--- config.mk ---
export PLATFORM = ihp-sg13g2
export DESIGN_NAME = imem_loader_flat
export DESIGN_NICKNAME = d
export VERILOG_FILES = /design/src/rtl/imem_loader_if.sv /design/src/rtl/imem_loader.sv /design/src/flat_wrapper.sv
export SDC_FILE = /design/constraint.sdc
export NUM_CORES = 1
export LEC_CHECK = 0
export BUFFER_PORTS_ARGS = -buffer_cell sg13g2_buf_4
export CORE_ASPECT_RATIO = 1.1
export CORE_MARGIN = 17
export CORE_UTILIZATION = 56
export DETAILED_ROUTE_END_ITERATION = 8
export PLACE_DENSITY = 0.93
export SYNTH_ARGS = -nofsm -noshare
export SYNTH_HDL_FRONTEND = slang
export SYNTH_SLANG_ARGS = --single-unit
--- constraint.sdc ---
create_clock -name clk -period 1.62 [get_ports clk]
set_input_delay 0.486 -clock clk [delete_from_list [all_inputs] [get_ports clk]]
set_output_delay 0.486 -clock clk [all_outputs]
set_load 0.005 [all_outputs]
--- src/rtl/imem_loader_if.sv ---
// Byte-stream and instruction-memory write-port bundle for imem_loader.
// master = loader side, slave = byte source / memory side.
interface imem_loader_if #(
  parameter int ADDR_W = 10
);
  logic              in_valid;
  logic [7:0]        in_data;
  logic              in_ready;
  logic              mem_we;
  logic [ADDR_W-1:0] mem_addr;
  logic [31:0]       mem_wd;

  modport master (
    input  in_valid, in_data,
    output in_ready, mem_we, mem_addr, mem_wd
  );

  modport slave (
    output in_valid, in_data,
    input  in_ready, mem_we, mem_addr, mem_wd
  );
endinterface

--- src/rtl/imem_loader.sv ---
// Loads the instruction memory from a length-prefixed byte stream and holds the core in reset meanwhile.
// Optional trailing checksum byte is enabled by defining IMEM_LOADER_CHECKSUM_EN.
module imem_loader #(
  parameter int ADDR_W    = 10,
  parameter int MAX_WORDS = 256
) (
  input  logic                clk,
  input  logic                rst,
  input  logic                start,
  imem_loader_if.master       bus,
  output logic                busy,
  output logic                done,
  output logic                error,
  output logic                cpu_hold,
  output logic [8:0]          words_loaded
);

  typedef enum logic [2:0] {
    S_IDLE,
    S_HDR_LO,
    S_HDR_HI,
    S_DATA,
    S_WRITE,
    S_DONE,
    S_ERR
`ifdef IMEM_LOADER_CHECKSUM_EN
    , S_CKSUM
`endif
  } state_t;

  // Where the image goes once the last word (or an empty header) is through.
`ifdef IMEM_LOADER_CHECKSUM_EN
  localparam state_t S_FINISH = S_CKSUM;
`else
  localparam state_t S_FINISH = S_DONE;
`endif

  state_t            state_q, state_d;
  logic [15:0]       count_q, count_d;
  logic [1:0]        byte_cnt_q, byte_cnt_d;
  logic [31:0]       wd_q, wd_d;
  logic [ADDR_W-1:0] addr_q, addr_d;
  logic [8:0]        words_q, words_d;
`ifdef IMEM_LOADER_CHECKSUM_EN
  logic [7:0]        sum_q, sum_d;
  logic [7:0]        ck_total;
`endif

  logic        xfer;
  logic [15:0] hdr_n;
  logic        last_word;

  assign xfer      = bus.in_valid && bus.in_ready;
  assign hdr_n     = {bus.in_data, count_q[7:0]};
  assign last_word = (({7'd0, words_q} + 16'd1) == count_q);
`ifdef IMEM_LOADER_CHECKSUM_EN
  assign ck_total  = sum_q + bus.in_data;
`endif

  always_comb begin
    state_d    = state_q;
    count_d    = count_q;
    byte_cnt_d = byte_cnt_q;
    wd_d       = wd_q;
    addr_d     = addr_q;
    words_d    = words_q;
`ifdef IMEM_LOADER_CHECKSUM_EN
    sum_d      = sum_q;
`endif
    case (state_q)
      S_IDLE, S_DONE, S_ERR: begin
        if (start) begin
          state_d    = S_HDR_LO;
          addr_d     = '0;
          words_d    = '0;
          byte_cnt_d = '0;
`ifdef IMEM_LOADER_CHECKSUM_EN
          sum_d      = '0;
`endif
        end
      end
      S_HDR_LO: begin
        if (xfer) begin
          count_d[7:0] = bus.in_data;
          state_d      = S_HDR_HI;
        end
      end
      S_HDR_HI: begin
        if (xfer) begin
          count_d = hdr_n;
          if (hdr_n == 16'd0)
            state_d = S_FINISH;
          else if (hdr_n > 16'(MAX_WORDS))
            state_d = S_ERR;
          else
            state_d = S_DATA;
        end
      end
      S_DATA: begin
        if (xfer) begin
          // Shifting in from the top leaves the first byte of the word in [7:0].
          wd_d       = {bus.in_data, wd_q[31:8]};
          byte_cnt_d = byte_cnt_q + 2'd1;
`ifdef IMEM_LOADER_CHECKSUM_EN
          sum_d      = sum_q + bus.in_data;
`endif
          if (byte_cnt_q == 2'd3)
            state_d = S_WRITE;
        end
      end
      S_WRITE: begin
        addr_d  = addr_q + ADDR_W'(4);
        words_d = words_q + 9'd1;
        state_d = last_word ? S_FINISH : S_DATA;
      end
`ifdef IMEM_LOADER_CHECKSUM_EN
      S_CKSUM: begin
        if (xfer)
          state_d = (ck_total == 8'd0) ? S_DONE : S_ERR;
      end
`endif
      default: state_d = S_IDLE;
    endcase
  end

  always_ff @(posedge clk) begin
    if (rst) begin
      state_q    <= S_IDLE;
      count_q    <= '0;
      byte_cnt_q <= '0;
      wd_q       <= '0;
      addr_q     <= '0;
      words_q    <= '0;
`ifdef IMEM_LOADER_CHECKSUM_EN
      sum_q      <= '0;
`endif
    end else begin
      state_q    <= state_d;
      count_q    <= count_d;
      byte_cnt_q <= byte_cnt_d;
      wd_q       <= wd_d;
      addr_q     <= addr_d;
      words_q    <= words_d;
`ifdef IMEM_LOADER_CHECKSUM_EN
      sum_q      <= sum_d;
`endif
    end
  end

  // Every output is a register or a pure decode of the state.
  always_comb begin
    bus.in_ready = (state_q == S_HDR_LO) || (state_q == S_HDR_HI) || (state_q == S_DATA);
`ifdef IMEM_LOADER_CHECKSUM_EN
    if (state_q == S_CKSUM)
      bus.in_ready = 1'b1;
`endif
  end

  assign bus.mem_we    = (state_q == S_WRITE);
  assign bus.mem_addr  = addr_q;
  assign bus.mem_wd    = wd_q;
  assign busy          = !((state_q == S_IDLE) || (state_q == S_DONE) || (state_q == S_ERR));
  assign done          = (state_q == S_DONE);
  assign error         = (state_q == S_ERR);
  assign cpu_hold      = (state_q != S_DONE);
  assign words_loaded  = words_q;

endmodule

--- src/flat_wrapper.sv ---
// flat-port wrapper written by rule: the top's interface ports become plain ports
module imem_loader_flat 
#(
  parameter int ADDR_W    = 10,
  parameter int MAX_WORDS = 256
)
  (clk, rst, start, busy, done, error, cpu_hold, words_loaded, bus_in_valid, bus_in_data, bus_in_ready, bus_mem_we, bus_mem_addr, bus_mem_wd);
  imem_loader_if #(.ADDR_W(ADDR_W)) bus_i ();
  input  logic clk;
  input  logic rst;
  input  logic start;
  output logic busy;
  output logic done;
  output logic error;
  output logic cpu_hold;
  output logic [8:0] words_loaded;
  input wire logic [$bits(bus_i.in_valid)-1:0] bus_in_valid;
  input wire logic [$bits(bus_i.in_data)-1:0] bus_in_data;
  output wire logic [$bits(bus_i.in_ready)-1:0] bus_in_ready;
  output wire logic [$bits(bus_i.mem_we)-1:0] bus_mem_we;
  output wire logic [$bits(bus_i.mem_addr)-1:0] bus_mem_addr;
  output wire logic [$bits(bus_i.mem_wd)-1:0] bus_mem_wd;
  assign bus_i.in_valid = bus_in_valid;
  assign bus_i.in_data = bus_in_data;
  assign bus_in_ready = bus_i.in_ready;
  assign bus_mem_we = bus_i.mem_we;
  assign bus_mem_addr = bus_i.mem_addr;
  assign bus_mem_wd = bus_i.mem_wd;
  imem_loader #(.ADDR_W(ADDR_W), .MAX_WORDS(MAX_WORDS)) u_core (.clk(clk), .rst(rst), .start(start), .bus(bus_i), .busy(busy), .done(done), .error(error), .cpu_hold(cpu_hold), .words_loaded(words_loaded));
endmodule
--- ihp-sg13g2_excerpts/config.mk ---
# From ihp-sg13g2/config.mk (excerpt)
# A value set with ?= is a default, which the design's own settings replace.
export DONT_USE_CELLS += \
sg13g2_lgcp_1 \
sg13g2_sighold \
sg13g2_slgcp_1 \
sg13g2_dfrbp_2
export IO_PLACER_V ?= Metal2
export IO_PLACER_H ?= Metal3
export MIN_ROUTING_LAYER    ?= Metal2
export MAX_ROUTING_LAYER    ?= Metal5
--- ihp-sg13g2_excerpts/tech.lef ---
# From ihp-sg13g2/lef/sg13g2_tech.lef (excerpt)
LAYER Metal2
  TYPE ROUTING ;
  DIRECTION VERTICAL ;
  PITCH 0.48 ;
  WIDTH 0.20 ;
END Metal2
LAYER Metal3
  TYPE ROUTING ;
  DIRECTION HORIZONTAL ;
  PITCH 0.42 ;
  WIDTH 0.20 ;
END Metal3
LAYER Metal4
  TYPE ROUTING ;
  DIRECTION VERTICAL ;
  PITCH 0.48 ;
  WIDTH 0.20 ;
END Metal4
LAYER Metal5
  TYPE ROUTING ;
  DIRECTION HORIZONTAL ;
  PITCH 0.42 ;
  WIDTH 0.20 ;
END Metal5
# From ihp-sg13g2/lef/sg13g2_stdcell.lef (excerpt)
SITE CoreSite
  CLASS CORE ;
  SIZE 0.48 BY 3.78 ;
END CoreSite
--- ihp-sg13g2_excerpts/setRC.tcl ---
# From ihp-sg13g2/setRC.tcl (excerpt)
# Resistance in kohm and capacitance in pF, per um of wire. Final timing uses extracted values instead.
set_layer_rc -layer Metal2 -resistance 2.53519E-03 -capacitance 1.69121E-04
set_layer_rc -layer Metal3 -resistance 1.54329E-03 -capacitance 1.82832E-04
set_layer_rc -layer Metal4 -resistance 6.31424E-04 -capacitance 1.66454E-04
set_layer_rc -layer Metal5 -resistance 6.84051E-04 -capacitance 8.57431E-05
set_wire_rc -signal -resistance 2.07259E-03 -capacitance 1.73072E-04
set_wire_rc -clock -resistance 2.48603E-03 -capacitance 1.44812E-04
--- ihp-sg13g2_excerpts/cells.lib ---
/* Excerpt of the cell library that the flow read, with its values unchanged. It holds, for a
   selection of cell families, the type with the most instances after synthesis (run 1). Some cells
   of the worst setup path after synthesis (run 1) are included. Some of that path's arcs have their
   delay table, with only the index points near the path's slews and loads. Of an arc's conditions,
   only those that set its delay on the path are kept. Other cells, attributes and tables are
   omitted. */
/* ihp-sg13g2/lib/sg13g2_stdcell_typ_1p20V_25C.lib */
library (sg13g2_stdcell_typ_1p20V_25C) {
  delay_model : table_lookup;
  capacitive_load_unit (1,pf);
  leakage_power_unit : "1pW";
  time_unit : "1ns";
  voltage_unit : "1V";
  nom_temperature : 25;
  nom_voltage : 1.2;
  operating_conditions (sg13g2_stdcell_typ_1p20V_25C) {
    process : 1;
    temperature : 25;
    voltage : 1.2;
  }
  lu_table_template (TIMING_DELAY_7x7ds1) {
    variable_1 : input_net_transition;
    variable_2 : total_output_net_capacitance;
  }
  cell (sg13g2_a21oi_1) {
    area : 9.072;
    cell_leakage_power : 114.477;
    pin (Y) {
      direction : "output";
      function : "!((A1*A2)+B1)";
    }
    pin (A1) {
      direction : "input";
      capacitance : 0.00301392;
      rise_capacitance : 0.00298592;
      fall_capacitance : 0.00304192;
    }
    pin (A2) {
      direction : "input";
      capacitance : 0.00304949;
      rise_capacitance : 0.00309582;
      fall_capacitance : 0.00300316;
    }
    pin (B1) {
      direction : "input";
      capacitance : 0.00287829;
      rise_capacitance : 0.0029488;
      fall_capacitance : 0.00280779;
    }
  }
  cell (sg13g2_a22oi_1) {
    area : 10.8486;
    pin (Y) {
      direction : "output";
      function : "!((A1*A2)+(B1*B2))";
      timing () {
        related_pin : "B1";
        timing_sense : negative_unate;
        timing_type : combinational;
        when : "(A1 * !A2)";
        cell_rise (TIMING_DELAY_7x7ds1) {
          index_1 ("0.0186, 0.0966, 0.174");
          index_2 ("0.001, 0.0234");
          values ( \
            "0.0570122, 0.189285", \
            "0.0875936, 0.225227", \
            "0.108453, 0.259634" \
          );
        }
      }
    }
    pin (A1) {
      direction : "input";
      capacitance : 0.00310361;
      rise_capacitance : 0.00308057;
      fall_capacitance : 0.00312665;
    }
    pin (A2) {
      direction : "input";
      capacitance : 0.00309569;
      rise_capacitance : 0.00314706;
      fall_capacitance : 0.00304433;
    }
    pin (B1) {
      direction : "input";
      capacitance : 0.00303787;
      rise_capacitance : 0.00317505;
      fall_capacitance : 0.0029007;
    }
    pin (B2) {
      direction : "input";
      capacitance : 0.00301539;
      rise_capacitance : 0.00307879;
      fall_capacitance : 0.002952;
    }
  }
  cell (sg13g2_buf_1) {
    area : 7.2576;
    cell_leakage_power : 110.317;
    pin (X) {
      direction : "output";
      function : "A";
    }
    pin (A) {
      direction : "input";
      capacitance : 0.00226339;
      rise_capacitance : 0.00229273;
      fall_capacitance : 0.00223405;
    }
  }
  cell (sg13g2_dfrbpq_1) {
    area : 48.9888;
    cell_leakage_power : 510.516;
    pin (Q) {
      direction : "output";
      function : "IQ";
    }
    pin (CLK) {
      direction : "input";
      capacitance : 0.00276968;
      rise_capacitance : 0.00296935;
      fall_capacitance : 0.00253673;
    }
    pin (D) {
      direction : "input";
      capacitance : 0.00141962;
      rise_capacitance : 0.00140953;
      fall_capacitance : 0.00142972;
    }
    pin (RESET_B) {
      direction : "input";
      capacitance : 0.00508666;
      rise_capacitance : 0.00509659;
      fall_capacitance : 0.00507838;
    }
    ff (IQ,IQN) {
      clear : "RESET_B'";
      clocked_on : "CLK";
      next_state : "D";
    }
  }
  cell (sg13g2_nand2_1) {
    area : 7.2576;
    cell_leakage_power : 81.2456;
    pin (Y) {
      direction : "output";
      function : "!(A*B)";
    }
    pin (A) {
      direction : "input";
      capacitance : 0.00288593;
      rise_capacitance : 0.00292764;
      fall_capacitance : 0.00284422;
    }
    pin (B) {
      direction : "input";
      capacitance : 0.00297812;
      rise_capacitance : 0.00309603;
      fall_capacitance : 0.0028602;
    }
  }
  cell (sg13g2_nand4_1) {
    area : 10.8864;
    pin (Y) {
      direction : "output";
      function : "!(A*B*C*D)";
      timing () {
        related_pin : "D";
        timing_sense : negative_unate;
        timing_type : combinational;
        cell_fall (TIMING_DELAY_7x7ds1) {
          index_1 ("0.174, 0.3294");
          index_2 ("0.001, 0.0234, 0.039");
          values ( \
            "0.1265, 0.313436, 0.436884", \
            "0.15249, 0.354015, 0.480567" \
          );
        }
      }
    }
    pin (A) {
      direction : "input";
      capacitance : 0.00287103;
      rise_capacitance : 0.00290247;
      fall_capacitance : 0.00283958;
    }
    pin (B) {
      direction : "input";
      capacitance : 0.00301034;
      rise_capacitance : 0.00310698;
      fall_capacitance : 0.00291369;
    }
    pin (C) {
      direction : "input";
      capacitance : 0.00302907;
      rise_capacitance : 0.00313842;
      fall_capacitance : 0.00291972;
    }
    pin (D) {
      direction : "input";
      capacitance : 0.00299934;
      rise_capacitance : 0.00312127;
      fall_capacitance : 0.00287742;
    }
  }
  cell (sg13g2_nor2_1) {
    area : 7.2576;
    cell_leakage_power : 82.9235;
    pin (Y) {
      direction : "output";
      function : "!(A+B)";
    }
    pin (A) {
      direction : "input";
      capacitance : 0.00304068;
      rise_capacitance : 0.00301218;
      fall_capacitance : 0.00306918;
    }
    pin (B) {
      direction : "input";
      capacitance : 0.00291906;
      rise_capacitance : 0.00299277;
      fall_capacitance : 0.00284534;
    }
  }
  cell (sg13g2_nor4_1) {
    area : 10.8864;
    pin (Y) {
      direction : "output";
      function : "!(A+B+C+D)";
      timing () {
        related_pin : "D";
        timing_sense : negative_unate;
        timing_type : combinational;
        cell_rise (TIMING_DELAY_7x7ds1) {
          index_1 ("0.0186, 0.0966");
          index_2 ("0.001, 0.0234, 0.039");
          values ( \
            "0.0712824, 0.340684, 0.524092", \
            "0.0957404, 0.36616, 0.550425" \
          );
        }
      }
    }
    pin (A) {
      direction : "input";
      capacitance : 0.00298675;
      rise_capacitance : 0.0029524;
      fall_capacitance : 0.00302109;
    }
    pin (B) {
      direction : "input";
      capacitance : 0.003003;
      rise_capacitance : 0.00299387;
      fall_capacitance : 0.00301212;
    }
    pin (C) {
      direction : "input";
      capacitance : 0.00297233;
      rise_capacitance : 0.00298617;
      fall_capacitance : 0.00295848;
    }
    pin (D) {
      direction : "input";
      capacitance : 0.00283259;
      rise_capacitance : 0.00292446;
      fall_capacitance : 0.00274073;
    }
  }
  cell (sg13g2_o21ai_1) {
    area : 9.072;
    pin (Y) {
      direction : "output";
      function : "!((A1+A2)*B1)";
      timing () {
        related_pin : "B1";
        timing_sense : negative_unate;
        timing_type : combinational;
        when : "(!A1 * A2)";
        cell_fall (TIMING_DELAY_7x7ds1) {
          index_1 ("0.0186, 0.0966");
          index_2 ("0.001, 0.0234");
          values ( \
            "0.0305325, 0.125421", \
            "0.0513187, 0.164905" \
          );
        }
      }
    }
    pin (A1) {
      direction : "input";
      capacitance : 0.00337155;
      rise_capacitance : 0.00346418;
      fall_capacitance : 0.00327892;
    }
    pin (A2) {
      direction : "input";
      capacitance : 0.0033406;
      rise_capacitance : 0.00352754;
      fall_capacitance : 0.00315366;
    }
    pin (B1) {
      direction : "input";
      capacitance : 0.00320963;
      rise_capacitance : 0.00329962;
      fall_capacitance : 0.00311964;
    }
  }
  cell (sg13g2_or4_1) {
    area : 14.5152;
    pin (X) {
      direction : "output";
      function : "(A+B+C+D)";
      timing () {
        related_pin : "A";
        timing_sense : positive_unate;
        timing_type : combinational;
        cell_fall (TIMING_DELAY_7x7ds1) {
          index_1 ("0.0186, 0.0966, 0.174");
          index_2 ("0.001, 0.0234");
          values ( \
            "0.186325, 0.273292", \
            "0.21251, 0.299456", \
            "0.231399, 0.318971" \
          );
        }
      }
    }
    pin (A) {
      direction : "input";
      capacitance : 0.00258785;
      rise_capacitance : 0.00260102;
      fall_capacitance : 0.00257468;
    }
    pin (B) {
      direction : "input";
      capacitance : 0.00249715;
      rise_capacitance : 0.00253225;
      fall_capacitance : 0.00246206;
    }
    pin (C) {
      direction : "input";
      capacitance : 0.00246439;
      rise_capacitance : 0.00251537;
      fall_capacitance : 0.00241342;
    }
    pin (D) {
      direction : "input";
      capacitance : 0.00238229;
      rise_capacitance : 0.00248657;
      fall_capacitance : 0.00227801;
    }
  }
}
The excerpt's cells in the synthesized netlist (run 1)
{"cell": "nand2_1", "count": 91, "total_area_um2": 660.4}
{"cell": "dfrbpq_1", "count": 70, "total_area_um2": 3429.2}
{"cell": "a21oi_1", "count": 60, "total_area_um2": 544.3}
{"cell": "nor2_1", "count": 27, "total_area_um2": 196.0}
{"cell": "buf_1", "count": 19, "total_area_um2": 137.9}
{"cell": "o21ai_1", "count": 16, "total_area_um2": 145.2}
{"cell": "nand4_1", "count": 9, "total_area_um2": 98.0}
{"cell": "a22oi_1", "count": 7, "total_area_um2": 75.9}
{"cell": "nor4_1", "count": 4, "total_area_um2": 43.5}
{"cell": "or4_1", "count": 2, "total_area_um2": 29.0}
{"cell": "types not in the excerpt (20)", "count": 102, "total_area_um2": 1146.7}
{"cell": "total", "count": 407, "total_area_um2": 6506.2}

Cell delays on the worst setup path before layout (run 1)
No wires, ideal clock.
{"block": "synth_launch", "path_type": "input to register", "port_arrival_ns": 0.4860}
{"cell": "or4_1", "arc": "A -> X", "edges": "fall -> fall", "input_transition_ns": 0.0000, "fanout": 1, "load_pF": 0.0027, "arc_delay_ns": 0.1868, "out_arrival_ns": 0.6728}
{"cell": "nor4_1", "arc": "D -> Y", "edges": "fall -> rise", "input_transition_ns": 0.0412, "fanout": 3, "load_pF": 0.0093, "arc_delay_ns": 0.1788, "out_arrival_ns": 0.8516}
{"cell": "nand4_1", "arc": "D -> Y", "edges": "rise -> fall", "input_transition_ns": 0.2166, "fanout": 1, "load_pF": 0.0029, "arc_delay_ns": 0.1498, "out_arrival_ns": 1.0014}
{"cell": "a22oi_1", "arc": "B1 -> Y", "edges": "fall -> rise", "input_transition_ns": 0.0940, "fanout": 1, "load_pF": 0.0028, "arc_delay_ns": 0.0979, "out_arrival_ns": 1.0994}
{"cell": "a21o_1", "arc": "A2 -> X", "edges": "rise -> rise", "input_transition_ns": 0.0746, "fanout": 1, "load_pF": 0.0033, "arc_delay_ns": 0.1158, "out_arrival_ns": 1.2152}
{"cell": "o21ai_1", "arc": "B1 -> Y", "edges": "rise -> fall", "input_transition_ns": 0.0341, "fanout": 1, "load_pF": 0.0014, "arc_delay_ns": 0.0366, "out_arrival_ns": 1.2518}
{"block": "synth_path_end", "t_arrival_ns": 1.2518, "t_required_ns": 1.4977, "slack_ns": 0.2459}

==> impl_metrics.xml, run 1 <==
<?xml version="1.0" encoding="UTF-8"?>
<metrics>
  <group name="setup_path">
    <metric name="cp-end-kind" unit="">output port</metric>
    <metric name="critPathArrivalTime" unit="ns">1.05</metric>
    <metric name="path_cells" unit="">nor2b_2 -&gt; nand2_2 -&gt; inv_1 -&gt; buf_4</metric>
    <metric name="worst-path-stages" unit="">4</metric>
    <metric name="critical_path.n_buffers_inverters" unit="">2</metric>
    <metric name="critical_path.top_delay_family" unit="">simple AND/OR/NAND/NOR gates</metric>
    <metric name="critical_path.slowest_cell" unit="">dfrbpq_2</metric>
    <metric name="worst-endpoint-required" unit="ns">1.13</metric>
    <metric name="slowest_delay" unit="ns">0.22</metric>
    <metric name="critPathKind" unit="">flip-flop to output port</metric>
    <metric name="crit_path_start_kind" unit="">flip-flop</metric>
    <metric name="crit_path_max_fanout" unit="">7</metric>
    <metric name="worstRegToRegCells" unit="">7</metric>
  </group>
  <group name="logic_synthesis">
    <metric name="yosysWarningCount" unit="">1</metric>
    <metric name="area_share_of_the_leading_cell_type_in_the_synthesized_netlist" unit="%">52.7</metric>
    <metric name="ys_ff_latch" unit="">70</metric>
    <metric name="synth_cells" unit="">407</metric>
    <metric name="synth_area_leaders" unit="">dfrbpq_1, nand2_1, a21oi_1</metric>
    <metric name="synth_flop_cell" unit="">dfrbpq_1</metric>
    <metric name="postSynthAreaPerCell" unit="um2">16.0</metric>
    <metric name="seq_area_frac_synth" unit="%">52.7</metric>
    <metric name="library_cell_occupying_the_most_area_in_the_post_synthesis_netlist" unit="">dfrbpq_1</metric>
    <metric name="synth_common_cells" unit="">nand2_1, dfrbpq_1, a21oi_1</metric>
    <metric name="synthesized_area" unit="um2">6510</metric>
    <metric name="yosysUniqueCellTypes" unit="">30</metric>
    <metric name="synth_most_common_cell" unit="">nand2_1</metric>
  </group>
  <group name="sta">
    <metric name="slew_headroom" unit="%">86.2</metric>
    <metric name="number_of_max_fanout_violations_in_the_final_report" unit="">1</metric>
    <metric name="final.setup.worst_slack" unit="ns">0.0810</metric>
    <metric name="timing.final.crit_share" unit="%">95.0</metric>
    <metric name="holdWs" unit="ns">0.303</metric>
    <metric name="timing_hold_violations_final" unit="">0</metric>
    <metric name="fin_tns_setup" unit="ns">0</metric>
    <metric name="max_clk_rate" unit="MHz">650</metric>
    <metric name="finClkSkew" unit="ns">0.00886</metric>
    <metric name="timing.final.max_slew_violations" unit="">0</metric>
    <metric name="report.final.setup_viol" unit="">0</metric>
    <metric name="timing_worst_slew_pin_value" unit="ns">0.347</metric>
    <metric name="finalCriticalPeriod" unit="ns">1.54</metric>
  </group>
  <group name="floorplan">
    <metric name="fp-row-count" unit="">29</metric>
    <metric name="initial_utilization" unit="%">58.1</metric>
    <metric name="fp.dieH" unit="um">147</metric>
    <metric name="floorplan.die_area" unit="um2">20100</metric>
    <metric name="core_region_area" unit="um2">11200</metric>
    <metric name="well_tap_count" unit="">0</metric>
    <metric name="number_of_top_level_pins" unit="">69</metric>
    <metric name="die_w" unit="um">137</metric>
  </group>
  <group name="grt">
    <metric name="pin_count_of_the_biggest_net_entering_global_routing" unit="">17</metric>
    <metric name="grt_overflow_total" unit="">0</metric>
    <metric name="groute.usage.overall" unit="%">9.70</metric>
    <metric name="grt_pass1_wl" unit="um">21800</metric>
    <metric name="groute.layer.metal4.usage" unit="%">0.339</metric>
    <metric name="first_global_vias" unit="">3248</metric>
    <metric name="gr-usage-metal3" unit="%">12.6</metric>
    <metric name="busiest_layer" unit="">Metal2</metric>
    <metric name="antenna_found_initial" unit="">0</metric>
    <metric name="grt_util_metal2" unit="%">27.3</metric>
  </group>
  <group name="cells_and_area">
    <metric name="number_of_standard_cells_in_the_layout_taps_in_and_fillers_out" unit="">579</metric>
    <metric name="layout-drive-gt1-share" unit="%">16.2</metric>
    <metric name="antenna_diodes" unit="">0</metric>
    <metric name="final_net_count" unit="">583</metric>
    <metric name="area_delta_synth_final" unit="%">30.6</metric>
  </group>
  <group name="power_and_ir_drop">
    <metric name="vdd_drop_max" unit="uV">4600</metric>
    <metric name="power.density_cell_area" unit="nW/um2">554</metric>
    <metric name="power_leakage" unit="nW">228</metric>
  </group>
  <group name="placed_design">
    <metric name="place_ws" unit="ns">0.0698</metric>
    <metric name="detailed_place_hpwl" unit="um">10200</metric>
    <metric name="placedCellCount" unit="">550</metric>
    <metric name="routabilityCongestion" unit="">0.495</metric>
    <metric name="port_buffers" unit="">66</metric>
  </group>
  <group name="route">
    <metric name="postRouteAntennaNets" unit="">0</metric>
    <metric name="routed-via-count" unit="">3336</metric>
    <metric name="drt-total-wl" unit="um">13700</metric>
    <metric name="drt-initial-drc-count" unit="">331</metric>
    <metric name="router_iterations_before_antenna_repair" unit="">4</metric>
    <metric name="vias_per_cell" unit="">5.76</metric>
    <metric name="wl_per_cell" unit="um">23.6</metric>
    <metric name="drc_errors" unit="">0</metric>
  </group>
  <group name="hold_path">
    <metric name="timing.hold.worst_path_depth" unit="">2</metric>
    <metric name="worst_hold_path_type" unit="">flip-flop to flip-flop</metric>
  </group>
  <group name="clock_tree">
    <metric name="worst_skew_pair.late_latency" unit="ns">0.34</metric>
    <metric name="htree_levels" unit="">4</metric>
    <metric name="path_clk_slew" unit="ns">0.03</metric>
    <metric name="max-clock-path-buffers" unit="">2</metric>
    <metric name="ctsRootBufferMaster" unit="">buf_4</metric>
    <metric name="cts_num_sinks" unit="">70</metric>
    <metric name="cts_tree" unit="">done</metric>
    <metric name="cts_buffers" unit="">17</metric>
  </group>
  <group name="job">
    <metric name="cap_violations" unit="">0</metric>
  </group>
  <group name="status">
    <metric name="outcome" unit="">finished with violations</metric>
    <metric name="violated_checks" unit="">fanout limit</metric>
  </group>
</metrics>
worst register-to-register path: cells and delay by family, from the launching register on:
family,cells,stage delay [ns]
AO/OA/AOI/OAI,2,0.22
XOR/XNOR,1,0.15
buffers and inverters,1,0.14
flip-flops,1,0.23
AND/OR/NAND/NOR,3,0.58
power by group:
| part | internal, W | switching [W] |
|---|---|---|
| Combinational | 0.000368 | 0.000519 |
| Clock | 0.000762 | 0.000499 |
| Sequential | 0.00247 | 0.0000818 |
| Total | 0.00360 | 0.00110 |
layout by cell type (no fill, tap or decap), drive strengths merged, types with 5 or more instances in the layout:
master	Yosys	layout
nand3	9	9
and2	10	10
a22oi	7	7
xor2	7	7
nand3b	8	8
a21o	7	7
xnor2	6	6
mux2	10	10
o21ai	16	16
nor4	5	5
nor2	28	28
a21oi	60	60
buf	24	116
inv	11	21
tiehi	1	70
dfrbpq	70	70
nand4	9	9
nand2	91	91
nor2b	9	9
nor3	5	5
flip-flops by register name, indices dropped and copies added, names as in the netlist:
register             cells
u_core.words_loaded      9
u_core.bus.mem_addr      8
u_core.byte_cnt_q        2
u_core.state_q           3
u_core.count_q          16
u_core.bus.mem_wd       32
repair_timing:
item / 4_1_cts / 5_1_grt
setup buffers: 0 / 2
resized for setup: 3 / 4
hold buffers: 0 / 0
endpoints found under the setup margin: 2 / 3
pin swaps: 0 / 0
path summary, 6_finish.rpt:
check                                      start                                 to  slack [ns]
max               u_core.state_q[2]$_SDFFE_PP0P_                         bus_mem_we        0.08
min            u_core.bus.mem_wd[7]$_SDFFE_PP0P_  u_core.bus.mem_wd[7]$_SDFFE_PP0P_        0.30
max reg2reg  u_core.words_loaded[0]$_SDFFE_PP0P_     u_core.state_q[2]$_SDFFE_PP0P_        0.19
min reg2reg    u_core.bus.mem_wd[7]$_SDFFE_PP0P_  u_core.bus.mem_wd[7]$_SDFFE_PP0P_        0.30
routing by layer:
| layer | vias to the layer above | wire (um) |
|---|---|---|
| Metal4 | 0 | 779 |
| Metal5 | - | 0 |
| Metal1 | 1704 | - |
| Metal2 | 1490 | 7790 |
| Metal3 | 142 | 5100 |
cell families after synthesis:
family | count (synthesis) | synth area share [%]
AOI/OAI and AO/OA | 90 | 13.1
muxes | 10 | 2.79
xor gates and xnor gates | 13 | 2.90
and+or+nand+nor | 187 | 24.5
buffers and inverters | 35 | 3.74
other | 2 | 0.223
DFF | 70 | 52.7
cell type report:
class                      count  area, um2
sequential                    70       3430
multi-input combinational    300       2830
fill                         472       2710
timing repair buffer          99       1200
tie                           72        523
clock buffer                  17        392
inverter                      11       61.7
clock inverter                10       54.4
stage by stage:
step	util (%)	cell area (um2)	power, W
2_1_floorplan	-	7010	0.00310
3_3_place_gp	71.5	8020	0.00335
3_5_place_dp	71.5	8020	0.00339
4_1_cts	75.6	8470	0.00467
5_1_grt	75.8	8500	0.00488
6_report	75.8	8500	0.00471
Power figures use the tool's default switching activity.
==> run 2, diff against run 1 <==
--- a/config.mk
+++ b/config.mk
@@ -5,7 +5,7 @@
 export SDC_FILE = /design/constraint.sdc
 export NUM_CORES = 1
 export LEC_CHECK = 0
-export BUFFER_PORTS_ARGS = -buffer_cell sg13g2_buf_4
+export BUFFER_PORTS_ARGS = -buffer_cell sg13g2_buf_2
 export CORE_ASPECT_RATIO = 1.1
 export CORE_MARGIN = 17
 export CORE_UTILIZATION = 56
==> run 2 against run 1 <==
Against the previous run:
- the flow still finishes with violations (fanout limit)
- global-route usage down 0.65 points
- first-iteration DRC count is 31% lower
- fmax rose by 3.1%
- sequential power about the same
- flip-flop and latch count is the same
- utilization fell by 3.1 points
- register-to-register slack improved by 0.03 ns
- non-clock buffer count is 1 higher
- critical path type unchanged
- largest power group unchanged
==> impl_metrics.xml, run 2 (synthesis results as in run 1) <==
<?xml version="1.0" encoding="UTF-8"?>
<metrics>
  <group name="route">
    <metric name="router_iterations_before_antenna_repair" unit="">4</metric>
    <metric name="drt-total-wl" unit="um">12800</metric>
    <metric name="drc_errors" unit="">0</metric>
    <metric name="routed-via-count" unit="">3310</metric>
    <metric name="postRouteAntennaNets" unit="">0</metric>
    <metric name="drt-initial-drc-count" unit="">229</metric>
    <metric name="wl_per_cell" unit="um">22.1</metric>
    <metric name="vias_per_cell" unit="">5.71</metric>
  </group>
  <group name="sta">
    <metric name="timing_hold_violations_final" unit="">0</metric>
    <metric name="fin_tns_setup" unit="ns">0</metric>
    <metric name="finalCriticalPeriod" unit="ns">1.49</metric>
    <metric name="report.final.setup_viol" unit="">0</metric>
    <metric name="finClkSkew" unit="ns">0.00613</metric>
    <metric name="unrepaired_setup_endpoints_after_global_routing" unit="">no</metric>
    <metric name="max_clk_rate" unit="MHz">670</metric>
    <metric name="timing.final.crit_share" unit="%">92.2</metric>
    <metric name="timing_worst_slew_pin_value" unit="ns">0.340</metric>
    <metric name="timing.final.max_slew_violations" unit="">0</metric>
    <metric name="number_of_max_fanout_violations_in_the_final_report" unit="">1</metric>
    <metric name="slew_headroom" unit="%">86.4</metric>
  </group>
  <group name="setup_path">
    <metric name="path_cells" unit="">buf_1 -&gt; nor2b_2 -&gt; and2_1 -&gt; buf_2</metric>
    <metric name="critical_path.slowest_cell" unit="">dfrbpq_2</metric>
    <metric name="slowest_delay" unit="ns">0.21</metric>
    <metric name="cp-end-kind" unit="">output port</metric>
    <metric name="worst-endpoint-required" unit="ns">1.13</metric>
    <metric name="crit_path_max_fanout" unit="">6</metric>
    <metric name="critPathKind" unit="">flip-flop to output port</metric>
    <metric name="crit_path_start_kind" unit="">flip-flop</metric>
    <metric name="critPathArrivalTime" unit="ns">1.01</metric>
  </group>
  <group name="floorplan">
    <metric name="floorplan.die_area" unit="um2">20100</metric>
    <metric name="well_tap_count" unit="">0</metric>
    <metric name="die_w" unit="um">137</metric>
    <metric name="number_of_top_level_pins" unit="">69</metric>
    <metric name="fp-row-count" unit="">29</metric>
    <metric name="initial_utilization" unit="%">58.1</metric>
    <metric name="core_region_area" unit="um2">11200</metric>
    <metric name="fp.dieH" unit="um">147</metric>
  </group>
  <group name="job">
    <metric name="cap_violations" unit="">0</metric>
  </group>
  <group name="clock_tree">
    <metric name="cts_buffers" unit="">17</metric>
    <metric name="path_clk_slew" unit="ns">0.03</metric>
    <metric name="htree_levels" unit="">4</metric>
    <metric name="cts_num_sinks" unit="">70</metric>
    <metric name="cts_tree" unit="">done</metric>
    <metric name="ctsRootBufferMaster" unit="">buf_4</metric>
    <metric name="max-clock-path-buffers" unit="">2</metric>
    <metric name="worst_skew_pair.late_latency" unit="ns">0.34</metric>
    <metric name="postCtsHoldBufs" unit="">0</metric>
  </group>
  <group name="cells_and_area">
    <metric name="layout_commonest_cell" unit="">nand2_1</metric>
    <metric name="area_delta_synth_final" unit="%">25.2</metric>
    <metric name="top_library_cells_by_usage_in_the_layout_fill_and_taps_aside" unit="">nand2_1, tiehi, buf_2, dfrbpq_1, a21oi_1</metric>
    <metric name="layout-drive-gt1-share" unit="%">16.4</metric>
    <metric name="number_of_flip_flops_in_the_largest_register" unit="">32</metric>
    <metric name="final_net_count" unit="">584</metric>
    <metric name="antenna_diodes" unit="">0</metric>
  </group>
  <group name="grt">
    <metric name="grt_pass1_wl" unit="um">20800</metric>
    <metric name="first_global_vias" unit="">3204</metric>
    <metric name="groute.usage.overall" unit="%">9.05</metric>
    <metric name="pin_count_of_the_biggest_net_entering_global_routing" unit="">17</metric>
    <metric name="grt_overflow_total" unit="">0</metric>
    <metric name="antenna_found_initial" unit="">0</metric>
  </group>
  <group name="status">
    <metric name="violated_checks" unit="">fanout limit</metric>
    <metric name="outcome" unit="">finished with violations</metric>
  </group>
  <group name="placed_design">
    <metric name="port_buffers" unit="">66</metric>
    <metric name="routabilityCongestion" unit="">0.501</metric>
    <metric name="detailed_place_hpwl" unit="um">9820</metric>
  </group>
  <group name="power_and_ir_drop">
    <metric name="vdd_drop_max" unit="uV">14800</metric>
    <metric name="power_leakage" unit="nW">235</metric>
    <metric name="finalPower" unit="W">0.00461</metric>
    <metric name="power.density_cell_area" unit="nW/um2">566</metric>
  </group>
  <group name="hold_path">
    <metric name="worst_hold_path_type" unit="">flip-flop to flip-flop</metric>
  </group>
</metrics>
-- run 2: area by class of cell --
cell class	count	area, um2
clock buffers	17	392
multi-input cells	300	2830
fillers	517	3060
clock inverters	10	54.4
flip-flops and latches	70	3430
repair buffers	100	851
tie cells	72	523
inverters	11	59.9
-- run 2: worst max-delay path: cells and delay by family (launching register included) --
family / cells / cell delay [ns]
buffers and inverters: 2 / 0.21
DFF: 1 / 0.21
and+or+nand+nor: 2 / 0.24
-- run 2: timing repair --
item | CTS | global route
setup buffers | 0 | 1
pin swaps | 0 | 1
gates resized for setup | 2 | 5
setup endpoints to repair | 2 | 4
-- run 2: power by group --
part | internal, W | switching [W]
combinational | 0.000327 | 0.000488
sequential | 0.00247 | 0.0000714
clock | 0.000762 | 0.000487
total | 0.00356 | 0.00105
-- run 2: metrics by stage --
| step | util [%] | hold WS [ns] | instances | instance area [um2] | setup slack (ns) |
|---|---|---|---|---|---|
| floorplan | - | 0.276 | 477 | 7010 | 0.246 |
| global placement | 68.5 | 0.284 | 552 | 7670 | 0.102 |
| detailed placement | 68.5 | 0.292 | 552 | 7670 | -0.0236 |
| CTS | 72.5 | 0.301 | 579 | 8130 | 0.00926 |
| global route | 72.7 | 0.318 | 580 | 8150 | 0.0171 |
| finish | 72.7 | 0.297 | 580 | 8150 | 0.127 |
-- run 2: final timing paths --
| check | start | endpoint | slack, ns | cells past startpoint |
|---|---|---|---|---|
| max | u_core.state_q[1]$_SDFFE_PP0P_ | error | 0.13 | 4 |
| min | u_core.bus.mem_wd[0]$_SDFFE_PP0P_ | u_core.bus.mem_wd[0]$_SDFFE_PP0P_ | 0.30 | 2 |
| max reg2reg | u_core.words_loaded[0]$_SDFFE_PP0P_ | u_core.state_q[2]$_SDFFE_PP0P_ | 0.22 | 7 |
| min reg2reg | u_core.bus.mem_wd[0]$_SDFFE_PP0P_ | u_core.bus.mem_wd[0]$_SDFFE_PP0P_ | 0.30 | 2 |
-- run 2: metal layers --
| layer | global-route usage, % | share of wire [%] | vias to the layer above | routed length, um |
|---|---|---|---|---|
| Metal3 | 12.5 | 39 | 124 | 4970 |
| Metal2 | 25.0 | 57 | 1477 | 7280 |
| Metal1 | - | - | 1709 | - |
| Metal5 | 0 | 0 | - | 0 |
| Metal4 | 0 | 4.4 | 0 | 562 |
==> run 3, diff against run 2 <==
--- a/config.mk
+++ b/config.mk
@@ -8,9 +8,10 @@
 export BUFFER_PORTS_ARGS = -buffer_cell sg13g2_buf_2
 export CORE_ASPECT_RATIO = 1.1
 export CORE_MARGIN = 17
-export CORE_UTILIZATION = 56
+export CORE_UTILIZATION = 51
 export DETAILED_ROUTE_END_ITERATION = 8
-export PLACE_DENSITY = 0.93
+export PLACE_DENSITY = 0.89
+export SLEW_MARGIN = 40
 export SYNTH_ARGS = -nofsm -noshare
 export SYNTH_HDL_FRONTEND = slang
 export SYNTH_SLANG_ARGS = --single-unit
==> constraint.sdc (replaced) <==
create_clock -name clk -period 1.3 [get_ports clk]
set_input_delay 0.39 -clock clk [delete_from_list [all_inputs] [get_ports clk]]
set_output_delay 0.39 -clock clk [all_outputs]
set_load 0.005 [all_outputs]
==> run 3 against run 2 <==
Against the previous run:
- the flow finishes with violations (fanout limit, setup timing)
- utilization down 2.6 points
- count of clock-buffer cells in the layout did not move
- via count grew 3.5%
- combinational power rose by 48%
- sequential power increased by 24%
- worst hold slack worse by 0.028 ns
- clock power is 23% higher
- critical path type unchanged
- largest power group unchanged
==> impl_metrics.xml, run 3 (synthesis results as in run 1) <==
<?xml version="1.0" encoding="UTF-8"?>
<metrics>
  <group name="status">
    <metric name="outcome" unit="">finished with violations</metric>
    <metric name="violated_checks" unit="">fanout limit, setup timing</metric>
  </group>
  <group name="power_and_ir_drop">
    <metric name="vdd_drop_max" unit="uV">9550</metric>
    <metric name="power_leakage" unit="nW">282</metric>
    <metric name="finalPower" unit="W">0.00592</metric>
    <metric name="power.density_cell_area" unit="nW/um2">696</metric>
  </group>
  <group name="clock_tree">
    <metric name="path_clk_slew" unit="ns">0.03</metric>
    <metric name="max-clock-path-buffers" unit="">2</metric>
    <metric name="cts_tree" unit="">done</metric>
    <metric name="postCtsHoldBufs" unit="">0</metric>
    <metric name="cts_buffers" unit="">17</metric>
    <metric name="ctsRootBufferMaster" unit="">buf_4</metric>
    <metric name="cts_num_sinks" unit="">70</metric>
    <metric name="htree_levels" unit="">4</metric>
    <metric name="worst_skew_pair.late_latency" unit="ns">0.33</metric>
  </group>
  <group name="route">
    <metric name="router_iterations_before_antenna_repair" unit="">4</metric>
    <metric name="drt-initial-drc-count" unit="">216</metric>
    <metric name="wl_per_cell" unit="um">21.2</metric>
    <metric name="postRouteAntennaNets" unit="">0</metric>
    <metric name="drc_errors" unit="">0</metric>
    <metric name="vias_per_cell" unit="">5.58</metric>
    <metric name="routed-via-count" unit="">3426</metric>
    <metric name="drt-total-wl" unit="um">13000</metric>
  </group>
  <group name="grt">
    <metric name="grt_pass1_wl" unit="um">21100</metric>
    <metric name="groute.usage.overall" unit="%">8.48</metric>
    <metric name="first_global_vias" unit="">3360</metric>
    <metric name="antenna_found_initial" unit="">0</metric>
    <metric name="grt_overflow_total" unit="">0</metric>
    <metric name="pin_count_of_the_biggest_net_entering_global_routing" unit="">17</metric>
  </group>
  <group name="setup_path">
    <metric name="slowest_delay" unit="ns">0.19</metric>
    <metric name="critPathKind" unit="">flip-flop to output port</metric>
    <metric name="critical_path.top_delay_family" unit="">buffers and inverters</metric>
    <metric name="crit_path_start_kind" unit="">flip-flop</metric>
    <metric name="timing.critical_path.mode_cell" unit="">buf_2</metric>
    <metric name="cp-end-kind" unit="">output port</metric>
    <metric name="critical_path.n_buffers_inverters" unit="">3</metric>
    <metric name="path_cells" unit="">nor2b_2 -&gt; buf_2 -&gt; nand2_2 -&gt; inv_2 -&gt; nor2_2 -&gt; buf_2</metric>
    <metric name="critPathArrivalTime" unit="ns">0.93</metric>
    <metric name="worst-endpoint-required" unit="ns">0.91</metric>
    <metric name="crit_path_max_fanout" unit="">3</metric>
    <metric name="critical_path.slowest_cell" unit="">dfrbpq_2</metric>
  </group>
  <group name="placed_design">
    <metric name="detailed_place_hpwl" unit="um">10000</metric>
    <metric name="post_dp_cell_area" unit="um2">7880</metric>
    <metric name="port_buffers" unit="">66</metric>
    <metric name="place_ws" unit="ns">-0.155</metric>
    <metric name="routabilityCongestion" unit="">0.502</metric>
  </group>
  <group name="sta">
    <metric name="number_of_max_fanout_violations_in_the_final_report" unit="">1</metric>
    <metric name="slew_headroom" unit="%">88.7</metric>
    <metric name="holdWs" unit="ns">0.268</metric>
    <metric name="timing.final.crit_share" unit="%">102</metric>
    <metric name="report.final.setup_viol" unit="">2</metric>
    <metric name="final.setup.worst_slack" unit="ns">-0.0213</metric>
    <metric name="max_clk_rate" unit="MHz">757</metric>
    <metric name="timing.final.max_slew_violations" unit="">0</metric>
    <metric name="finClkSkew" unit="ns">0.00498</metric>
    <metric name="finalCriticalPeriod" unit="ns">1.32</metric>
    <metric name="timing_hold_violations_final" unit="">0</metric>
    <metric name="unrepaired_setup_endpoints_after_global_routing" unit="">yes</metric>
    <metric name="timing_worst_slew_pin_value" unit="ns">0.282</metric>
  </group>
  <group name="floorplan">
    <metric name="floorplan.die_area" unit="um2">21600</metric>
    <metric name="initial_utilization" unit="%">53.6</metric>
    <metric name="number_of_top_level_pins" unit="">69</metric>
    <metric name="die_w" unit="um">142</metric>
    <metric name="well_tap_count" unit="">0</metric>
    <metric name="fp.dieH" unit="um">152</metric>
    <metric name="core_region_area" unit="um2">12100</metric>
    <metric name="fp-row-count" unit="">30</metric>
  </group>
  <group name="cells_and_area">
    <metric name="layout_commonest_cell" unit="">nand2_1</metric>
    <metric name="antenna_diodes" unit="">0</metric>
    <metric name="area_delta_synth_final" unit="%">30.8</metric>
    <metric name="post-route-cell-area" unit="um2">8510</metric>
    <metric name="final_net_count" unit="">618</metric>
    <metric name="number_of_flip_flops_in_the_largest_register" unit="">32</metric>
    <metric name="top_library_cells_by_usage_in_the_layout_fill_and_taps_aside" unit="">nand2_1, buf_2, tiehi, dfrbpq_1, a21oi_1</metric>
    <metric name="layout-drive-gt1-share" unit="%">19.2</metric>
  </group>
  <group name="hold_path">
    <metric name="worst_hold_path_type" unit="">input pin to flip-flop</metric>
  </group>
  <group name="job">
    <metric name="cap_violations" unit="">0</metric>
  </group>
</metrics>
[run 3: area by class of cell]
| type | count | area [um2] |
|---|---|---|
| Clock inverter | 10 | 54.4 |
| Timing Repair Buffer | 134 | 1160 |
| Fill cell | 538 | 3630 |
| Inverter | 11 | 70.8 |
| Sequential cell | 70 | 3440 |
| Clock buffer | 17 | 392 |
| Multi-Input combinational cell | 300 | 2870 |
| Tie cell | 72 | 523 |
[run 3: path summary, 6_finish.rpt]
path,depth (start not counted),from,slack (ns),end
setup / recovery,6,u_core.state_q[2]$_SDFFE_PP0P_,-0.02,busy
hold / removal,3,bus_in_data[0],0.27,u_core.bus.mem_wd[24]$_SDFFE_PP0P_
setup reg to reg,9,u_core.state_q[1]$_SDFFE_PP0P_,0.02,u_core.state_q[2]$_SDFFE_PP0P_
hold reg to reg,2,u_core.bus.mem_wd[0]$_SDFFE_PP0P_,0.30,u_core.bus.mem_wd[0]$_SDFFE_PP0P_
[run 3: routing by layer]
| metal | wire length (um) | track usage [%] | up-vias |
|---|---|---|---|
| Metal5 | 0 | 0 | - |
| Metal4 | 789 | 0.146 | 0 |
| Metal3 | 4880 | 11.2 | 130 |
| Metal2 | 7370 | 23.9 | 1521 |
| Metal1 | - | - | 1775 |
[run 3: power by group]
part	total (W)	internal (W)	switching, W
Clock	0.00154	0.000948	0.000595
Combinational	0.00121	0.000535	0.000671
Sequential	0.00317	0.00309	0.0000859
Total	0.00592	0.00457	0.00135
[run 3: worst register-to-register path: cells and delay by family, from the launching register on]
family | cells | stage delay, ns
DFF | 1 | 0.21
and+or+nand+nor | 4 | 0.49
AOI/OAI and AO/OA | 2 | 0.21
buffers and inverters | 3 | 0.26
[run 3: repair_timing]
| item | CTS | global route |
|---|---|---|
| gates resized for setup | 14 | 12 |
| endpoints found under the hold margin | 0 | 0 |
| pin swaps | 1 | 7 |
| endpoints found under the setup margin | 6 | 11 |
| cloned | 0 | 0 |
| setup buffers | 3 | 9 |
[run 3: per-stage QoR]
step	util, %	instances	TNS (ns)
2_1_floorplan	-	477	0
3_3_place_gp	64.9	575	-0.299
3_5_place_dp	64.9	575	-0.561
4_1_cts	69.1	605	-0.0329
5_1_grt	70.1	614	-0.365
6_report	70.1	614	-0.0357
